### config.mk
export PLATFORM = ihp-sg13g2
export DESIGN_NAME = dispense_sequencer
export DESIGN_NICKNAME = d
export VERILOG_FILES = /design/src/rtl/dispense_sequencer.sv
export SDC_FILE = /design/constraint.sdc
export NUM_CORES = 1
export LEC_CHECK = 0
export ABC_AREA = 0
export BUFFER_PORTS_ARGS = -buffer_cell sg13g2_buf_4
export CAP_MARGIN = 0
export CORE_AREA = 25 25 88 91
export CTS_BUF_LIST = sg13g2_buf_16
export DETAILED_ROUTE_END_ITERATION = 8
export DIE_AREA = 0 0 113 116
export GPL_ROUTABILITY_DRIVEN = 1
export HOLD_SLACK_MARGIN = 0.12
export PLACE_DENSITY_LB_ADDON = 0.12
export SETUP_SLACK_MARGIN = 0.3
export SLEW_MARGIN = 20
export SYNTH_ARGS = -nofsm -noshare
export SYNTH_HDL_FRONTEND = slang
export SYNTH_SLANG_ARGS = --single-unit
### constraint.sdc
create_clock -name clk -period 1.4 [get_ports clk]
set_input_delay 0.07 -clock clk [delete_from_list [all_inputs] [get_ports clk]]
set_output_delay 0.07 -clock clk [all_outputs]
set_load 0.005 [all_outputs]
### src/rtl/dispense_sequencer.sv
// rtl/dispense_sequencer.sv - grain gate sequencer for one dispense order
// Times open/pause phases from the periodic timer tick and gates the timer enable.
module dispense_sequencer #(
  parameter int MAX_PORTIONS      = 9,
  parameter int TICKS_PER_PORTION = 2,
  parameter int PAUSE_TICKS       = 1
) (
  input  logic       clk,
  input  logic       reset,
  input  logic       start,
  input  logic [3:0] portions,
  input  logic       abort,
  input  logic       jam,
  input  logic       fault_clr,
  input  logic       tick,
  output logic       timer_run,
  output logic       gate_open,
  output logic       busy,
  output logic       done,
  output logic       fault,
  output logic [3:0] portions_left
);

  localparam int CNT_MAX = (TICKS_PER_PORTION > PAUSE_TICKS) ? TICKS_PER_PORTION : PAUSE_TICKS;
  localparam int CW      = $clog2(CNT_MAX + 1);
  localparam logic [CW-1:0] OPEN_LAST  = CW'(TICKS_PER_PORTION - 1);
  localparam logic [CW-1:0] PAUSE_LAST = CW'(PAUSE_TICKS - 1);
  localparam logic [3:0]    MAX_P      = 4'(MAX_PORTIONS);

  typedef enum logic [1:0] {S_IDLE, S_OPEN, S_PAUSE, S_FAULT} state_t;

  state_t        state_q, state_d;
  logic [CW-1:0] cnt_q, cnt_d;
  logic [3:0]    left_d;
  logic          done_d;
  logic          tick_en;

  // A tick only counts while the timer is actually enabled.
  assign tick_en = tick & timer_run;

  always_comb begin
    state_d = state_q;
    cnt_d   = cnt_q;
    left_d  = portions_left;
    done_d  = 1'b0;
    unique case (state_q)
      S_IDLE: begin
        if (start) begin
          if (portions != 4'd0 && portions <= MAX_P) begin
            state_d = S_OPEN;
            left_d  = portions;
            cnt_d   = '0;
          end else begin
            state_d = S_FAULT;
          end
        end
      end
      S_OPEN: begin
        if (jam) begin
          state_d = S_FAULT;
          cnt_d   = '0;
        end else if (abort) begin
          state_d = S_IDLE;
          left_d  = 4'd0;
          cnt_d   = '0;
        end else if (tick_en) begin
          if (cnt_q == OPEN_LAST) begin
            cnt_d  = '0;
            left_d = portions_left - 4'd1;
            if (portions_left == 4'd1) begin
              state_d = S_IDLE;
              done_d  = 1'b1;
            end else begin
              state_d = S_PAUSE;
            end
          end else begin
            cnt_d = cnt_q + 1'b1;
          end
        end
      end
      S_PAUSE: begin
        // Gate is closed here, so jam is deliberately not examined.
        if (abort) begin
          state_d = S_IDLE;
          left_d  = 4'd0;
          cnt_d   = '0;
        end else if (tick_en) begin
          if (cnt_q == PAUSE_LAST) begin
            cnt_d   = '0;
            state_d = S_OPEN;
          end else begin
            cnt_d = cnt_q + 1'b1;
          end
        end
      end
      S_FAULT: begin
        if (fault_clr) begin
          state_d = S_IDLE;
          left_d  = 4'd0;
        end
      end
      default: state_d = S_IDLE;
    endcase
  end

  // Outputs are registered from the next state so they change on the same edge.
  always_ff @(posedge clk or posedge reset) begin
    if (reset) begin
      state_q       <= S_IDLE;
      cnt_q         <= '0;
      portions_left <= 4'd0;
      done          <= 1'b0;
      gate_open     <= 1'b0;
      timer_run     <= 1'b0;
      busy          <= 1'b0;
      fault         <= 1'b0;
    end else begin
      state_q       <= state_d;
      cnt_q         <= cnt_d;
      portions_left <= left_d;
      done          <= done_d;
      gate_open     <= (state_d == S_OPEN);
      timer_run     <= (state_d == S_OPEN) || (state_d == S_PAUSE);
      busy          <= (state_d == S_OPEN) || (state_d == S_PAUSE);
      fault         <= (state_d == S_FAULT);
    end
  end

endmodule

==> Word level (Yosys, flattened, before mapping) <==
Cells that the tools add are included.
{ "totals": {"register_bits": 12, "latch_bits": 0, "ramBits": 0, "rom_bits": 0, "in_bits": 11, "out_inout_bits": 9, "elab_cells": 73, "n_memories": 0} }
{ "op_classes": {"n_addsub": 2, "multipliers": 0, "n_div": 0, "n_lt_le_gt_ge": 1, "eq_ne": 17, "shifts": 0, "n_mux": 37, "n_bitwise": 1, "reduce_logical": 8} }
{ "ops": {"columns": ["cell", "count"], "rows": [
  ["$mux W2", 20],
  ["$mux W4", 8],
  ["$pmux W4 S4", 1],
  ["$ne A2 B2 Y1 const B", 5],
  ["$ne A3 B3 Y1 const B", 3],
  ["$eq A2 B2 Y1 const B", 4],
  ["$pmux W2 S4", 1],
  ["$reduce_and A7 Y1", 1],
  ["$eq A2 B1 Y1 const B", 3],
  ["$mux W1", 6],
  ["$pmux W2 S3", 1],
  ["$reduce_and A5 Y1", 1],
  ["$eq A4 B1 Y1 const B", 1],
  ["$le A4 B4 Y1 const B", 1],
  ["$logic_not A2 Y1", 2],
  ["$ne A4 B4 Y1 const B", 1],
  ["$reduce_bool A4 Y1", 1],
  ["$sub A4 B1 Y4 const B", 1],
  ["$reduce_bool A3 Y1", 1],
  ["$add A2 B1 Y2 const B", 1],
  ["$and A1 B1 Y1", 1],
  ["$logic_and A1 B1 Y1", 1],
  ["$logic_or A1 B1 Y1", 1]
]} }

==> Logic depth before layout (Yosys ltp) <==
Gate-level depths: netlist (run 1).
{ "logic_depth": {"depth_word": 9, "ltp_mapped": 6, "depth_no_buf": 5} }

==> Worst setup path after synthesis (run 1) <==
Ideal clock, no wire load.
{ "synth_path": {"kind": "register to register", "start": "register state_q[0]", "end": "register busy", "t_arrival_ns": 0.825, "slack_ns": 0.447, "path_stages_with_launch": 6, "period_less_slack_ns": 0.953, "cell_sequence": "dfrbpq_1 -> inv_1 -> nor3_1 -> a21oi_1 -> o21ai_1 -> xnor2_1"} }
{ "synth_via": {"elab_chain_len": 7, "elab_cells_between_ends": 17} }
{ "synth_lines": {"columns": ["item", "line_no", "source"], "rows": [
  ["from (decl)", "32", "state_t state_q, state_d;"],
  ["from (signal assigned)", "118", "state_q <= state_d;"],
  ["$mux W2", "67", "if (cnt_q == OPEN_LAST) begin"],
  ["$mux W2", "66", "end else if (tick_en) begin"],
  ["$mux W2", "62", "end else if (abort) begin"],
  ["$mux W2", "59", "if (jam) begin"],
  ["$pmux W2 S4 *", "46", "unique case (state_q)"],
  ["net state_d[0]", "32", null],
  ["$eq A2 B1 Y1 or $eq A2 B2 Y1 (tied branches)", "124", "busy <= (state_d == S_OPEN) || (state_d == S_PAUSE);"],
  ["$logic_or A1 B1 Y1 *", "124", null],
  ["to (signal assigned)", "124", null],
  ["to (decl)", "18", "output logic busy,"]
]} }
The timed path passes the listed nets; every way through them passes the cells marked *.
A chain may end at the register's enable or synchronous reset.

==> Worst setup path in the final report (run 1) <==
{ "layout_path": {"start": "register state_q[0]", "end": "register portions_left[1]"} }
{ "layout_via": {"elab_chain_len": 3, "elab_cells_between_ends": 13} }
{ "layout_lines": {"columns": ["item", "line_no", "source"], "rows": [
  ["$eq A2 B1 Y1, or another cell as far along", "46", null],
  ["$ne A3 B3 Y1 (no source line) or $ne A2 B2 Y1 (tied branches)", null, null],
  ["$reduce_and A7 Y1 (no source line)", null, null],
  ["to (signal assigned)", "120", "portions_left <= left_d;"],
  ["to (decl)", "21", "output logic [3:0] portions_left"]
]} }
Several ways; a longest one is shown, not always the timed one.

==> results of run 1 <==
==> power by group through the flow <==
stage / Sequential (mW) / Clock (mW) / Combinational [mW]
after floorplan: 0.715 / 0 / 0.381
after global placement: 0.741 / 0 / 0.565
after detailed placement: 0.742 / 0 / 0.565
after CTS: 0.742 / 0.415 / 0.572
after global routing: 0.764 / 0.427 / 0.670
final: 0.746 / 0.411 / 0.604
==> cells in the final DEF, fill, tap and decap left out <==
cell	instances
sg13g2_and2_1	3
sg13g2_inv_1	11
sg13g2_a21oi_2	1
sg13g2_xnor2_1	1
sg13g2_nand3b_1	2
sg13g2_nor3_2	1
sg13g2_buf_4	18
sg13g2_nor3_1	3
sg13g2_buf_2	3
sg13g2_o21ai_1	8
sg13g2_a21o_1	4
sg13g2_a22oi_1	5
sg13g2_buf_16	3
sg13g2_buf_1	4
sg13g2_or2_1	1
sg13g2_nand3_1	1
sg13g2_mux2_1	1
sg13g2_buf_8	1
sg13g2_nor2_2	3
sg13g2_nand2b_1	4
sg13g2_nand2_1	5
sg13g2_dfrbpq_1	12
sg13g2_or3_1	1
sg13g2_nor4_1	2
sg13g2_nor2b_1	4
sg13g2_a221oi_1	2
sg13g2_dlygate4sd2_1	1
sg13g2_a21oi_1	6
sg13g2_nor2_1	5
sg13g2_mux4_1	1
==> stage by stage <==
step / hold slack (ns) / area, sq um / power [mW] / utilization, % / setup WS, ns
after floorplan: 0.130 / 1330 / 1.10 / - / 0.447
after global placement: 0.233 / 1590 / 1.31 / 39.6 / 0.321
after detailed placement: 0.233 / 1590 / 1.31 / 39.6 / 0.254
after CTS: 0.122 / 1750 / 1.73 / 43.6 / 0.304
after global routing: 0.125 / 1810 / 1.86 / 45.2 / 0.285
final: 0.127 / 1810 / 1.76 / 45.2 / 0.347
==> worst max path at each step <==
| stage | slack, ns | depth (start not counted) | from | end |
|---|---|---|---|---|
| after floorplan | 0.45 | 5 | state_q[0]$_DFF_PP0_ | busy$_DFF_PP0_ |
| after global placement | 0.32 | 5 | state_q[0]$_DFF_PP0_ | busy$_DFF_PP0_ |
| after global routing | 0.28 | 5 | state_q[0]$_DFF_PP0_ | portions_left[1]$_DFFE_PP0P_ |
| after detailed placement | 0.25 | 5 | state_q[0]$_DFF_PP0_ | busy$_DFF_PP0_ |
| final | 0.35 | 5 | state_q[0]$_DFF_PP0_ | portions_left[1]$_DFFE_PP0P_ |
| after CTS | 0.30 | 5 | busy$_DFF_PP0_ | portions_left[2]$_DFFE_PP0P_ |
==> registers in the layout, summed over array words and instances (netlist names) <==
register and count:
state_q 2, portions_left 4, done 1, busy 1, gate_open 1, fault 1, cnt_q 2
==> worst reg2reg max path: cells and delay by family, from the launching register on <==
family                 cells  stage delay [ns]
muxes                      1             0.28
DFF                        1             0.24
buffers and inverters      2             0.23
AOI/OAI and AO/OA          2             0.18
==> layout make-up <==
type | count | area (sq um) | share of cell area (%)
multi-input cells | 64 | 673 | 37.1
flip-flops and latches | 12 | 588 | 32.4
repair buffers | 27 | 356 | 19.6
clock buffers | 3 | 136 | 7.51
inverters | 11 | 59.9 | 3.30
==> per-layer routing <==
layer	track usage, %	vias to the layer above
Metal1	-	380
Metal2	7.49	299
Metal3	5.15	0
Metal4	0	0
Metal5	0	-
==> logic make-up after synthesis <==
kind of cell	Yosys count	synth area share (%)
AOI/OAI and AO/OA	26	20.3
buffers and inverters	13	6.83
DFF	12	44.3
xor gates and xnor gates	1	1.09
and+or+nand+nor	35	23.2
muxes	2	4.24
==> repair_timing <==
action | 4_1_cts | 5_1_grt
hold buffers | 1 | 0
setup endpoints to repair | 2 | 8
gates resized for setup | 1 | 7
setup buffers | 0 | 5
pin swaps | 0 | 3
endpoints found under the hold margin | 1 | 0
==> metrics.txt, run 1 <==
# TYPE chip_impl_metric gauge
chip_impl_metric{name="routabilityCongestion",unit=""} 0.472
chip_impl_metric{name="chipHeight",unit="um"} 116
chip_impl_info{name="timing.rr.end",value="portions_left[1]$_DFFE_PP0P_"} 1
chip_impl_metric{name="cp_data_arrival_time",unit="ns"} 1.05
chip_impl_metric{name="metal3RoutedLength",unit="um"} 1290
chip_impl_metric{name="worst_ir_drop_vdd",unit="mV"} 4.70
chip_impl_metric{name="power_per_cell_area",unit="nW/um^2"} 971
chip_impl_metric{name="maxCapViolCount",unit=""} 0
chip_impl_metric{name="fin_tns_setup",unit="ns"} 0
chip_impl_metric{name="drc_errors",unit=""} 0
chip_impl_metric{name="grt_max_degree",unit=""} 9
chip_impl_metric{name="synth_cell_type_count",unit=""} 23
chip_impl_metric{name="design.die.area",unit="sq um"} 13100
chip_impl_info{name="timing.hold.worst_endpoint",value="portions_left[3]$_DFFE_PP0P_"} 1
chip_impl_metric{name="drt_pass1_iterations",unit=""} 2
chip_impl_info{name="setup.worst_path.start_class",value="flip-flop"} 1
chip_impl_metric{name="final-instance-count-excl-fill",unit=""} 117
chip_impl_metric{name="internal_reg_to_reg_setup_slack",unit="ns"} 0.35
chip_impl_metric{name="wirelength",unit="um"} 2830
chip_impl_metric{name="post-synth-top-area-fraction",unit="%"} 44.3
chip_impl_metric{name="power_frac_seq",unit="%"} 42.4
chip_impl_metric{name="cts_htree_levels",unit=""} 1
chip_impl_metric{name="num_antenna_cells",unit=""} 0
chip_impl_metric{name="drt_first_iter_violations",unit=""} 31
chip_impl_metric{name="grt_pass1_wl",unit="um"} 4560
chip_impl_metric{name="floorplan.core_area",unit="sq um"} 4010
chip_impl_metric{name="cell_count_after_synthesis",unit=""} 89
chip_impl_metric{name="internal_power",unit="mW"} 1.29
chip_impl_metric{name="wirelength_metal2",unit="um"} 1540
chip_impl_metric{name="placementRows",unit=""} 17
chip_impl_metric{name="cts.clk_slew.worst_paths",unit="ns"} 0.02
chip_impl_info{name="cts_root_buffer",value="sg13g2_buf_16"} 1
chip_impl_metric{name="fanout_violations",unit=""} 0
chip_impl_info{name="grt_setup_unrepaired",value="no"} 1
chip_impl_metric{name="swShare",unit="%"} 26.7
chip_impl_metric{name="wl_metal4",unit="um"} 0
chip_impl_metric{name="max_freq",unit="MHz"} 950
chip_impl_info{name="rr_startpoint",value="state_q[0]$_DFF_PP0_"} 1
chip_impl_metric{name="sequential_area_share_after_synthesis",unit="%"} 44.3
chip_impl_info{name="cp_cell_sequence",value="inv_1 > mux4_1 > buf_2 > o21ai_1 > a22oi_1"} 1
chip_impl_metric{name="vias_per_cell",unit=""} 5.80
chip_impl_info{name="hold_path.class",value="input port to flip-flop"} 1
chip_impl_metric{name="floorplan.initialDensity",unit="%"} 33.1
chip_impl_metric{name="initial_antenna_violation_count",unit=""} 0
chip_impl_metric{name="n_tap_cell",unit=""} 0
chip_impl_info{name="synth_top_flop_cell",value="sg13g2_dfrbpq_1"} 1
chip_impl_metric{name="grt_pass1_vias",unit=""} 736
chip_impl_metric{name="leakagePower",unit="nW"} 148
chip_impl_metric{name="worst-path-buf-inv",unit=""} 2
chip_impl_metric{name="switching_power",unit="uW"} 470
chip_impl_metric{name="portBuffers",unit=""} 19
chip_impl_metric{name="combinational_share_of_power",unit="%"} 34.3
chip_impl_metric{name="design.final.nets",unit=""} 130
chip_impl_info{name="top_layer_used",value="Metal3"} 1
chip_impl_metric{name="route.detailed.wl_per_inst",unit="um"} 24.2
chip_impl_metric{name="worst_slew_margin_rel",unit="%"} 90.4
chip_impl_info{name="timing_worst_setup_path_type",value="flip-flop to flip-flop"} 1
chip_impl_metric{name="finalCritPeriodShare",unit="%"} 75.2
chip_impl_metric{name="report.final.slew_viol_count",unit=""} 0
chip_impl_metric{name="synth_seq_cells",unit=""} 12
chip_impl_metric{name="tightest_slew",unit="ns"} 0.241
chip_impl_info{name="min-delay-start",value="portions[3]"} 1
chip_impl_metric{name="tritoncts_num_sinks",unit=""} 12
chip_impl_info{name="cell_with_the_most_instances_after_synthesis",value="sg13g2_dfrbpq_1"} 1
chip_impl_metric{name="worst_reg_to_reg_cells",unit=""} 5
chip_impl_metric{name="synth.yosys.warnings",unit=""} 1
chip_impl_metric{name="ctsLongestPathBuffers",unit=""} 2
chip_impl_metric{name="setup_viol",unit=""} 0
chip_impl_metric{name="filler_cell_count",unit=""} 258
chip_impl_metric{name="report.final.hold_viol_count",unit=""} 0
chip_impl_metric{name="floorplan.die.width",unit="um"} 113
chip_impl_info{name="commonest_cells_in_the_netlist",value="12 x sg13g2_dfrbpq_1, 11 x sg13g2_inv_1, 8 x sg13g2_nor2_1, 8 x sg13g2_o21ai_1, 7 x sg13g2_a21oi_1"} 1
chip_impl_metric{name="clk-insertion-delay-late",unit="ns"} 0.12
chip_impl_metric{name="final.min_clock_period",unit="ns"} 1.05
chip_impl_info{name="status",value="finished clean"} 1
chip_impl_metric{name="vias",unit=""} 679
chip_impl_metric{name="synth_nets",unit=""} 100
chip_impl_metric{name="worst-path-max-fanout",unit=""} 7
chip_impl_metric{name="syn-cell-area",unit="sq um"} 1330
chip_impl_metric{name="grt_usage",unit="%"} 3.11
chip_impl_metric{name="layout-drive-gt1-share",unit="%"} 25.6
chip_impl_metric{name="i_o_pins",unit=""} 20
chip_impl_metric{name="finalClockSkew",unit="ns"} 0.000247
chip_impl_metric{name="cts_made_buffers",unit=""} 3
chip_impl_metric{name="crit_path_max_incr_delay",unit="ns"} 0.28
chip_impl_info{name="yosysTopAreaCell",value="sg13g2_dfrbpq_1"} 1
chip_impl_info{name="cpMaxStageDelayCell",value="sg13g2_mux4_1"} 1
chip_impl_metric{name="cp_data_required_time",unit="ns"} 1.39
chip_impl_info{name="setup.worst_path.end_class",value="flip-flop"} 1
chip_impl_info{name="timing.critical_path.max_delay_family",value="multiplexers"} 1
chip_impl_metric{name="syn_to_final_growth",unit="%"} 36.5
chip_impl_metric{name="ant_nets",unit=""} 0
chip_impl_metric{name="placed_cells_incl_taps",unit=""} 108
chip_impl_metric{name="grt.overflow.total",unit=""} 0
chip_impl_metric{name="postSynthAreaPerCell",unit="sq um"} 14.9
chip_impl_info{name="post_synth_main_area_contributors",value="sg13g2_dfrbpq_1 44%, sg13g2_o21ai_1 5.5%, sg13g2_a21oi_1 4.8%, sg13g2_inv_1 4.5%, sg13g2_nor2_1 4.4%"} 1
chip_impl_metric{name="hold_path_depth",unit=""} 3
chip_impl_metric{name="post-dp-hpwl",unit="um"} 2250
chip_impl_metric{name="power.clock.fraction",unit="%"} 23.4
chip_impl_info{name="cts_tree",value="done"} 1
Power figures use the tool's default switching activity.
==> run 2: changes to the inputs <==
==> constraint.sdc (replaced) <==
create_clock -name clk -period 1 [get_ports clk]
set_input_delay 0.05 -clock clk [delete_from_list [all_inputs] [get_ports clk]]
set_output_delay 0.05 -clock clk [all_outputs]
set_load 0.005 [all_outputs]
==> run 2 against run 1 <==
  * Setup slack got worse by 0.27 ns
  * Total power increased by 54%
  * Cell area increased by 15%
  * Sequential cell count unchanged
  * First-iteration DRC count increased by 130%
  * Register-to-register slack got worse by 0.27 ns
  * Non-clock buffer count increased by 29
  * Via count increased by 22%
  * Critical path type unchanged
==> metrics.txt, run 2 (synthesis results as in run 1) <==
# TYPE chip_impl_metric gauge
chip_impl_metric{name="fanout_violations",unit=""} 0
chip_impl_metric{name="maxCapViolCount",unit=""} 0
chip_impl_metric{name="cp_data_arrival_time",unit="ns"} 0.92
chip_impl_metric{name="leakagePower",unit="nW"} 135
chip_impl_info{name="timing_worst_setup_path_type",value="flip-flop to flip-flop"} 1
chip_impl_metric{name="n_tap_cell",unit=""} 0
chip_impl_metric{name="largest_reg_flops",unit=""} 4
chip_impl_metric{name="wirelength",unit="um"} 3230
chip_impl_metric{name="num_antenna_cells",unit=""} 0
chip_impl_metric{name="floorplan.initialDensity",unit="%"} 33.1
chip_impl_metric{name="grt.overflow.total",unit=""} 0
chip_impl_metric{name="placed_cells_incl_taps",unit=""} 115
chip_impl_metric{name="syn_to_final_growth",unit="%"} 56.8
chip_impl_metric{name="tightest_slew",unit="ns"} 0.215
chip_impl_info{name="status",value="finished clean"} 1
chip_impl_metric{name="final_util",unit="%"} 51.9
chip_impl_metric{name="worst-path-max-fanout",unit=""} 7
chip_impl_info{name="cts_root_buffer",value="sg13g2_buf_16"} 1
chip_impl_info{name="largest_registers",value="portions_left: 4 flops, cnt_q: 2 flops, state_q: 2 flops"} 1
chip_impl_info{name="hold_path.class",value="input port to flip-flop"} 1
chip_impl_metric{name="setup_viol",unit=""} 0
chip_impl_metric{name="grt_pass1_vias",unit=""} 825
chip_impl_metric{name="design.final.nets",unit=""} 159
chip_impl_metric{name="grt_pass1_wl",unit="um"} 5000
chip_impl_metric{name="cts_htree_levels",unit=""} 1
chip_impl_info{name="rr_startpoint",value="state_q[1]$_DFF_PP0_"} 1
chip_impl_metric{name="ant_nets",unit=""} 0
chip_impl_metric{name="i_o_pins",unit=""} 20
chip_impl_info{name="cts_tree",value="done"} 1
chip_impl_metric{name="chipHeight",unit="um"} 116
chip_impl_metric{name="final.min_clock_period",unit="ns"} 0.925
chip_impl_metric{name="clk-insertion-delay-late",unit="ns"} 0.12
chip_impl_metric{name="drt_pass1_iterations",unit=""} 4
chip_impl_info{name="min-delay-start",value="portions[0]"} 1
chip_impl_metric{name="routabilityCongestion",unit=""} 0.480
chip_impl_metric{name="post-dp-hpwl",unit="um"} 2330
chip_impl_metric{name="vias",unit=""} 829
chip_impl_metric{name="finalCritPeriodShare",unit="%"} 92.5
chip_impl_metric{name="worst_ir_drop_vdd",unit="mV"} 24.0
chip_impl_metric{name="cts_made_buffers",unit=""} 3
chip_impl_metric{name="report.final.slew_viol_count",unit=""} 0
chip_impl_metric{name="portBuffers",unit=""} 19
chip_impl_metric{name="max_freq",unit="MHz"} 1080
chip_impl_metric{name="layout-drive-gt1-share",unit="%"} 31.5
chip_impl_metric{name="grt_usage",unit="%"} 3.41
chip_impl_info{name="setup.worst_path.end_class",value="flip-flop"} 1
chip_impl_info{name="setup.worst_path.start",value="state_q[1]$_DFF_PP0_"} 1
chip_impl_metric{name="power_per_cell_area",unit="nW/um^2"} 1300
chip_impl_metric{name="worst_slew_margin_rel",unit="%"} 91.4
chip_impl_info{name="mostFrequentLayoutCell",value="sg13g2_buf_1"} 1
chip_impl_metric{name="cts.clk_slew.worst_paths",unit="ns"} 0.02
chip_impl_metric{name="report.final.hold_viol_count",unit=""} 0
chip_impl_metric{name="floorplan.core_area",unit="sq um"} 4010
chip_impl_metric{name="initial_antenna_violation_count",unit=""} 0
chip_impl_metric{name="post-route-worst-setup-slack",unit="ns"} 0.0747
chip_impl_metric{name="cp_data_required_time",unit="ns"} 0.99
chip_impl_info{name="mostFrequentLayoutCells",value="27 x sg13g2_buf_1, 19 x sg13g2_buf_4, 9 x sg13g2_inv_1"} 1
chip_impl_metric{name="design.die.area",unit="sq um"} 13100
chip_impl_metric{name="drt_first_iter_violations",unit=""} 71
chip_impl_metric{name="ctsLongestPathBuffers",unit=""} 2
chip_impl_info{name="setup.worst_path.start_class",value="flip-flop"} 1
chip_impl_metric{name="vias_per_cell",unit=""} 5.68
chip_impl_info{name="grt_setup_unrepaired",value="yes"} 1
chip_impl_metric{name="tritoncts_num_sinks",unit=""} 12
chip_impl_metric{name="floorplan.die.width",unit="um"} 113
chip_impl_metric{name="final-instance-count-excl-fill",unit=""} 146
chip_impl_metric{name="drc_errors",unit=""} 0
chip_impl_metric{name="detailedPlace.worstSlack",unit="ns"} -0.0140
chip_impl_metric{name="route.detailed.wl_per_inst",unit="um"} 22.1
chip_impl_metric{name="finalClockSkew",unit="ns"} 0.000381
chip_impl_metric{name="grt_max_degree",unit=""} 9
chip_impl_info{name="max_flop_register",value="portions_left"} 1
chip_impl_metric{name="placementRows",unit=""} 17
-- run 2: cell types whose count changed in the layout (fill, tap and decap cells not counted), moves of 2 or more --
| cell | previous run | this run |
|---|---|---|
| sg13g2_nand2_1 | 5 | 3 |
| sg13g2_inv_1 | 11 | 9 |
| sg13g2_dlygate4sd3_1 | 0 | 3 |
| sg13g2_dfrbpq_2 | 0 | 6 |
| sg13g2_buf_1 | 4 | 27 |
| sg13g2_nand2_2 | 0 | 2 |
| sg13g2_buf_2 | 3 | 7 |
| sg13g2_dfrbpq_1 | 12 | 6 |
-- run 2: metal layers --
metal   up-vias  GRT usage (%)  routed length (um)
Metal2      370           8.30                1660
Metal5        -              0                   0
Metal4        0              0                  76
Metal1      438              -                   -
Metal3       21           5.60                1500
-- run 2: power breakdown --
group,total [mW],switching [mW],internal [mW]
clock,0.574,0.138,0.436
sequential,1.03,0.0998,0.933
combinational,1.11,0.503,0.606
-- run 2: path summary, 6_finish.rpt --
path | slack [ns] | end | depth (start not counted)
hold reg to reg | 0.32 | portions_left[2]$_DFFE_PP0P_ | 2
setup / recovery | 0.07 | portions_left[1]$_DFFE_PP0P_ | 5
setup reg to reg | 0.07 | portions_left[1]$_DFFE_PP0P_ | 5
hold / removal | 0.17 | portions_left[0]$_DFFE_PP0P_ | 3
min in group asynchronous | 0.23 | portions_left[0]$_DFFE_PP0P_ | 2
max in group asynchronous | 0.56 | cnt_q[1]$_DFFE_PP0P_ | 3
-- run 2: metrics by stage --
stage	hold WS (ns)	setup TNS, ns	cell area, sq um	power, mW
6_report	0.171	0	2080	2.72
4_1_cts	0.160	0	2020	2.67
2_1_floorplan	0.110	0	1370	1.59
5_1_grt	0.193	0	2080	2.87
3_3_place_gp	0.216	-0.00200	1680	1.93
3_5_place_dp	0.218	-0.0147	1680	1.93
-- run 2: area by class of cell --
class	count	area [sq um]
fill	237	1930
multi-input combinational	64	697
sequential	12	599
timing repair buffer	56	584
clock buffer	3	136
inverter	11	67.1
-- run 2: worst max-delay path: stages, from the launching register on --
cell	delay (ns)
sg13g2_dfrbpq_2	0.21
sg13g2_buf_1	0.09
sg13g2_nor3_2	0.14
sg13g2_buf_1	0.13
sg13g2_a21o_1	0.15
sg13g2_a22oi_1	0.08
-- run 2: what timing repair did --
action | CTS | global route
endpoints found under the setup margin | 12 | 12
pin swaps | 11 | 8
cloned | 0 | 0
setup buffers | 20 | 5
hold endpoints to repair | 3 | 0
hold buffers | 3 | 0
resized for setup | 5 | 5
==> run 3: changes to the inputs <==
--- a/config.mk
+++ b/config.mk
@@ -15,7 +15,8 @@
 export GPL_ROUTABILITY_DRIVEN = 1
 export HOLD_SLACK_MARGIN = 0.12
 export PLACE_DENSITY_LB_ADDON = 0.12
-export SETUP_SLACK_MARGIN = 0.3
+export REMOVE_ABC_BUFFERS = 1
+export SETUP_SLACK_MARGIN = 0.15
 export SLEW_MARGIN = 20
 export SYNTH_ARGS = -nofsm -noshare
 export SYNTH_HDL_FRONTEND = slang
==> run 3 against run 2 <==
  * Die area is the same
  * Final cell count shrank 2.7%
  * Register-to-register slack is essentially flat
  * Setup slack gained 0.011 ns
  * Sequential share of layout area shrank 0.41 points
  * Critical path type unchanged
  * Largest cell class unchanged
  * Largest power group unchanged
==> metrics.txt, run 3 (synthesis results as in run 1) <==
# TYPE chip_impl_metric gauge
chip_impl_metric{name="post-dp-hpwl",unit="um"} 2350
chip_impl_metric{name="wirelength",unit="um"} 3090
chip_impl_info{name="cts_tree",value="done"} 1
chip_impl_metric{name="grt.overflow.total",unit=""} 0
chip_impl_metric{name="num_antenna_cells",unit=""} 0
chip_impl_metric{name="routabilityCongestion",unit=""} 0.477
chip_impl_metric{name="tritoncts_num_sinks",unit=""} 12
chip_impl_metric{name="setup_viol",unit=""} 0
chip_impl_metric{name="wirelength_metal2",unit="um"} 1650
chip_impl_metric{name="design.final.nets",unit=""} 155
chip_impl_info{name="hold_path.class",value="input port to flip-flop"} 1
chip_impl_metric{name="ctsLongestPathBuffers",unit=""} 2
chip_impl_metric{name="placed_area",unit="sq um"} 1690
chip_impl_metric{name="grt_usage",unit="%"} 3.31
chip_impl_metric{name="ant_nets",unit=""} 0
chip_impl_metric{name="max_freq",unit="MHz"} 1090
chip_impl_info{name="setup.worst_path.end_class",value="flip-flop"} 1
chip_impl_info{name="grt_setup_unrepaired",value="yes"} 1
chip_impl_metric{name="design.die.area",unit="sq um"} 13100
chip_impl_info{name="mostFrequentLayoutCells",value="23 x sg13g2_buf_1, 19 x sg13g2_buf_4, 10 x sg13g2_inv_1"} 1
chip_impl_metric{name="worst_slew_margin_rel",unit="%"} 92.4
chip_impl_metric{name="leakagePower",unit="nW"} 134
chip_impl_metric{name="placementRows",unit=""} 17
chip_impl_metric{name="layout-drive-gt1-share",unit="%"} 33.1
chip_impl_metric{name="report.final.hold_viol_count",unit=""} 0
chip_impl_metric{name="vias",unit=""} 814
chip_impl_metric{name="wl_metal4",unit="um"} 28
chip_impl_metric{name="clk-insertion-delay-late",unit="ns"} 0.12
chip_impl_metric{name="route.detailed.wl_per_inst",unit="um"} 21.8
chip_impl_metric{name="hold_path_depth",unit=""} 3
chip_impl_metric{name="finalCritPeriodShare",unit="%"} 91.4
chip_impl_metric{name="grt_pass1_wl",unit="um"} 4840
chip_impl_metric{name="cts_htree_levels",unit=""} 1
chip_impl_metric{name="drt_first_iter_violations",unit=""} 50
chip_impl_metric{name="maxCapViolCount",unit=""} 0
chip_impl_metric{name="syn_to_final_growth",unit="%"} 57.7
chip_impl_metric{name="cp_data_arrival_time",unit="ns"} 0.91
chip_impl_info{name="max_flop_register",value="portions_left"} 1
chip_impl_metric{name="cp_data_required_time",unit="ns"} 1.00
chip_impl_metric{name="stdcell_area",unit="sq um"} 2090
chip_impl_metric{name="final.min_clock_period",unit="ns"} 0.914
chip_impl_metric{name="finalClockSkew",unit="ns"} 0.000191
chip_impl_metric{name="worst_reg_to_reg_cells",unit=""} 6
chip_impl_metric{name="worst_ir_drop_vdd",unit="mV"} 8.98
chip_impl_metric{name="power_per_cell_area",unit="nW/um^2"} 1300
chip_impl_info{name="cts_root_buffer",value="sg13g2_buf_16"} 1
chip_impl_metric{name="n_tap_cell",unit=""} 0
chip_impl_info{name="setup.worst_path.start",value="state_q[1]$_DFF_PP0_"} 1
chip_impl_metric{name="floorplan.initialDensity",unit="%"} 33.1
chip_impl_metric{name="chipHeight",unit="um"} 116
chip_impl_metric{name="cts.clk_slew.worst_paths",unit="ns"} 0.02
chip_impl_metric{name="portBuffers",unit=""} 19
chip_impl_metric{name="floorplan.core_area",unit="sq um"} 4010
chip_impl_info{name="mostFrequentLayoutCell",value="sg13g2_buf_1"} 1
chip_impl_metric{name="floorplan.die.width",unit="um"} 113
chip_impl_metric{name="vias_per_cell",unit=""} 5.73
chip_impl_metric{name="metal3RoutedLength",unit="um"} 1420
chip_impl_metric{name="final.hold.worst_slack",unit="ns"} 0.126
chip_impl_metric{name="worst-path-max-fanout",unit=""} 6
chip_impl_info{name="largest_registers",value="portions_left: 4 flops, cnt_q: 2 flops, state_q: 2 flops"} 1
chip_impl_metric{name="initial_antenna_violation_count",unit=""} 0
chip_impl_metric{name="drt_pass1_iterations",unit=""} 4
chip_impl_metric{name="drc_errors",unit=""} 0
chip_impl_metric{name="grt_pass1_vias",unit=""} 807
chip_impl_info{name="status",value="finished clean"} 1
chip_impl_metric{name="grt_max_degree",unit=""} 9
chip_impl_metric{name="report.final.slew_viol_count",unit=""} 0
chip_impl_metric{name="fanout_violations",unit=""} 0
chip_impl_info{name="setup.worst_path.start_class",value="flip-flop"} 1
chip_impl_metric{name="final_util",unit="%"} 52.2
chip_impl_metric{name="cts_made_buffers",unit=""} 3
chip_impl_metric{name="i_o_pins",unit=""} 20
chip_impl_info{name="min-delay-start",value="portions[1]"} 1
chip_impl_info{name="timing_worst_setup_path_type",value="flip-flop to flip-flop"} 1
chip_impl_metric{name="tightest_slew",unit="ns"} 0.190
chip_impl_info{name="rr_startpoint",value="state_q[1]$_DFF_PP0_"} 1
chip_impl_metric{name="fin_tns_setup",unit="ns"} 0
chip_impl_metric{name="largest_reg_flops",unit=""} 4
==> run 3: cell count changes in the layout (fill, tap and decap cells not counted), moves of 2 or more <==
cell             before  now
sg13g2_buf_8          0    2
sg13g2_dfrbpq_1       6    9
sg13g2_dfrbpq_2       6    3
sg13g2_buf_1         27   23
==> run 3: final cells by class <==
class	count	area (sq um)
clock buffers	3	136
inverters	11	65.3
multi-input cells	64	722
fillers	239	1920
flip-flops and latches	12	593
repair buffers	52	577
==> run 3: metal layers <==
metal / vias up / GRT usage (%) / part of all wire, %
Metal5: - / 0 / 0
Metal4: 0 / 0 / 0.91
Metal3: 13 / 5.32 / 46
Metal2: 372 / 8.19 / 53
Metal1: 429 / - / -
==> run 3: final timing paths <==
kind | end | slack [ns]
worst min register to register | portions_left[2]$_DFFE_PP0P_ | 0.34
min in group asynchronous | portions_left[1]$_DFFE_PP0P_ | 0.24
worst max-delay path | busy$_DFF_PP0_ | 0.09
max in group asynchronous | done$_DFF_PP0_ | 0.56
worst max register to register | busy$_DFF_PP0_ | 0.09
worst min-delay path | portions_left[1]$_DFFE_PP0P_ | 0.13
==> run 3: repair_timing <==
action	4_1_cts	5_1_grt
setup buffers	9	6
gates resized for setup	16	9
hold buffers	2	0
pin swaps	11	13
endpoints found under the hold margin	2	0
setup endpoints to repair	11	12
==> run 3: through the flow <==
| step | worst slack [ns] | total power, mW | instances |
|---|---|---|---|
| 6_report | 0.0858 | 2.73 | 142 |
| 5_1_grt | 0.0135 | 2.89 | 142 |
| 4_1_cts | 0.0818 | 2.66 | 136 |
| 3_5_place_dp | -0.0213 | 1.92 | 122 |
| 3_3_place_gp | -0.0140 | 1.92 | 122 |
| 2_1_floorplan | 0.0465 | 1.49 | 87 |
==> run 3: where the power goes <==
group | switching (mW) | total [mW] | internal (mW)
Combinational | 0.506 | 1.14 | 0.630
Sequential | 0.0979 | 1.02 | 0.924
Clock | 0.135 | 0.572 | 0.436
==> run 3: critical path, cell delays in order (launching register included) <==
cell             delay, ns
sg13g2_dfrbpq_2       0.21
sg13g2_buf_8          0.09
sg13g2_nand3b_1       0.11
sg13g2_buf_1          0.09
sg13g2_a22oi_1        0.09
sg13g2_a21oi_2        0.10
sg13g2_xnor2_1        0.10
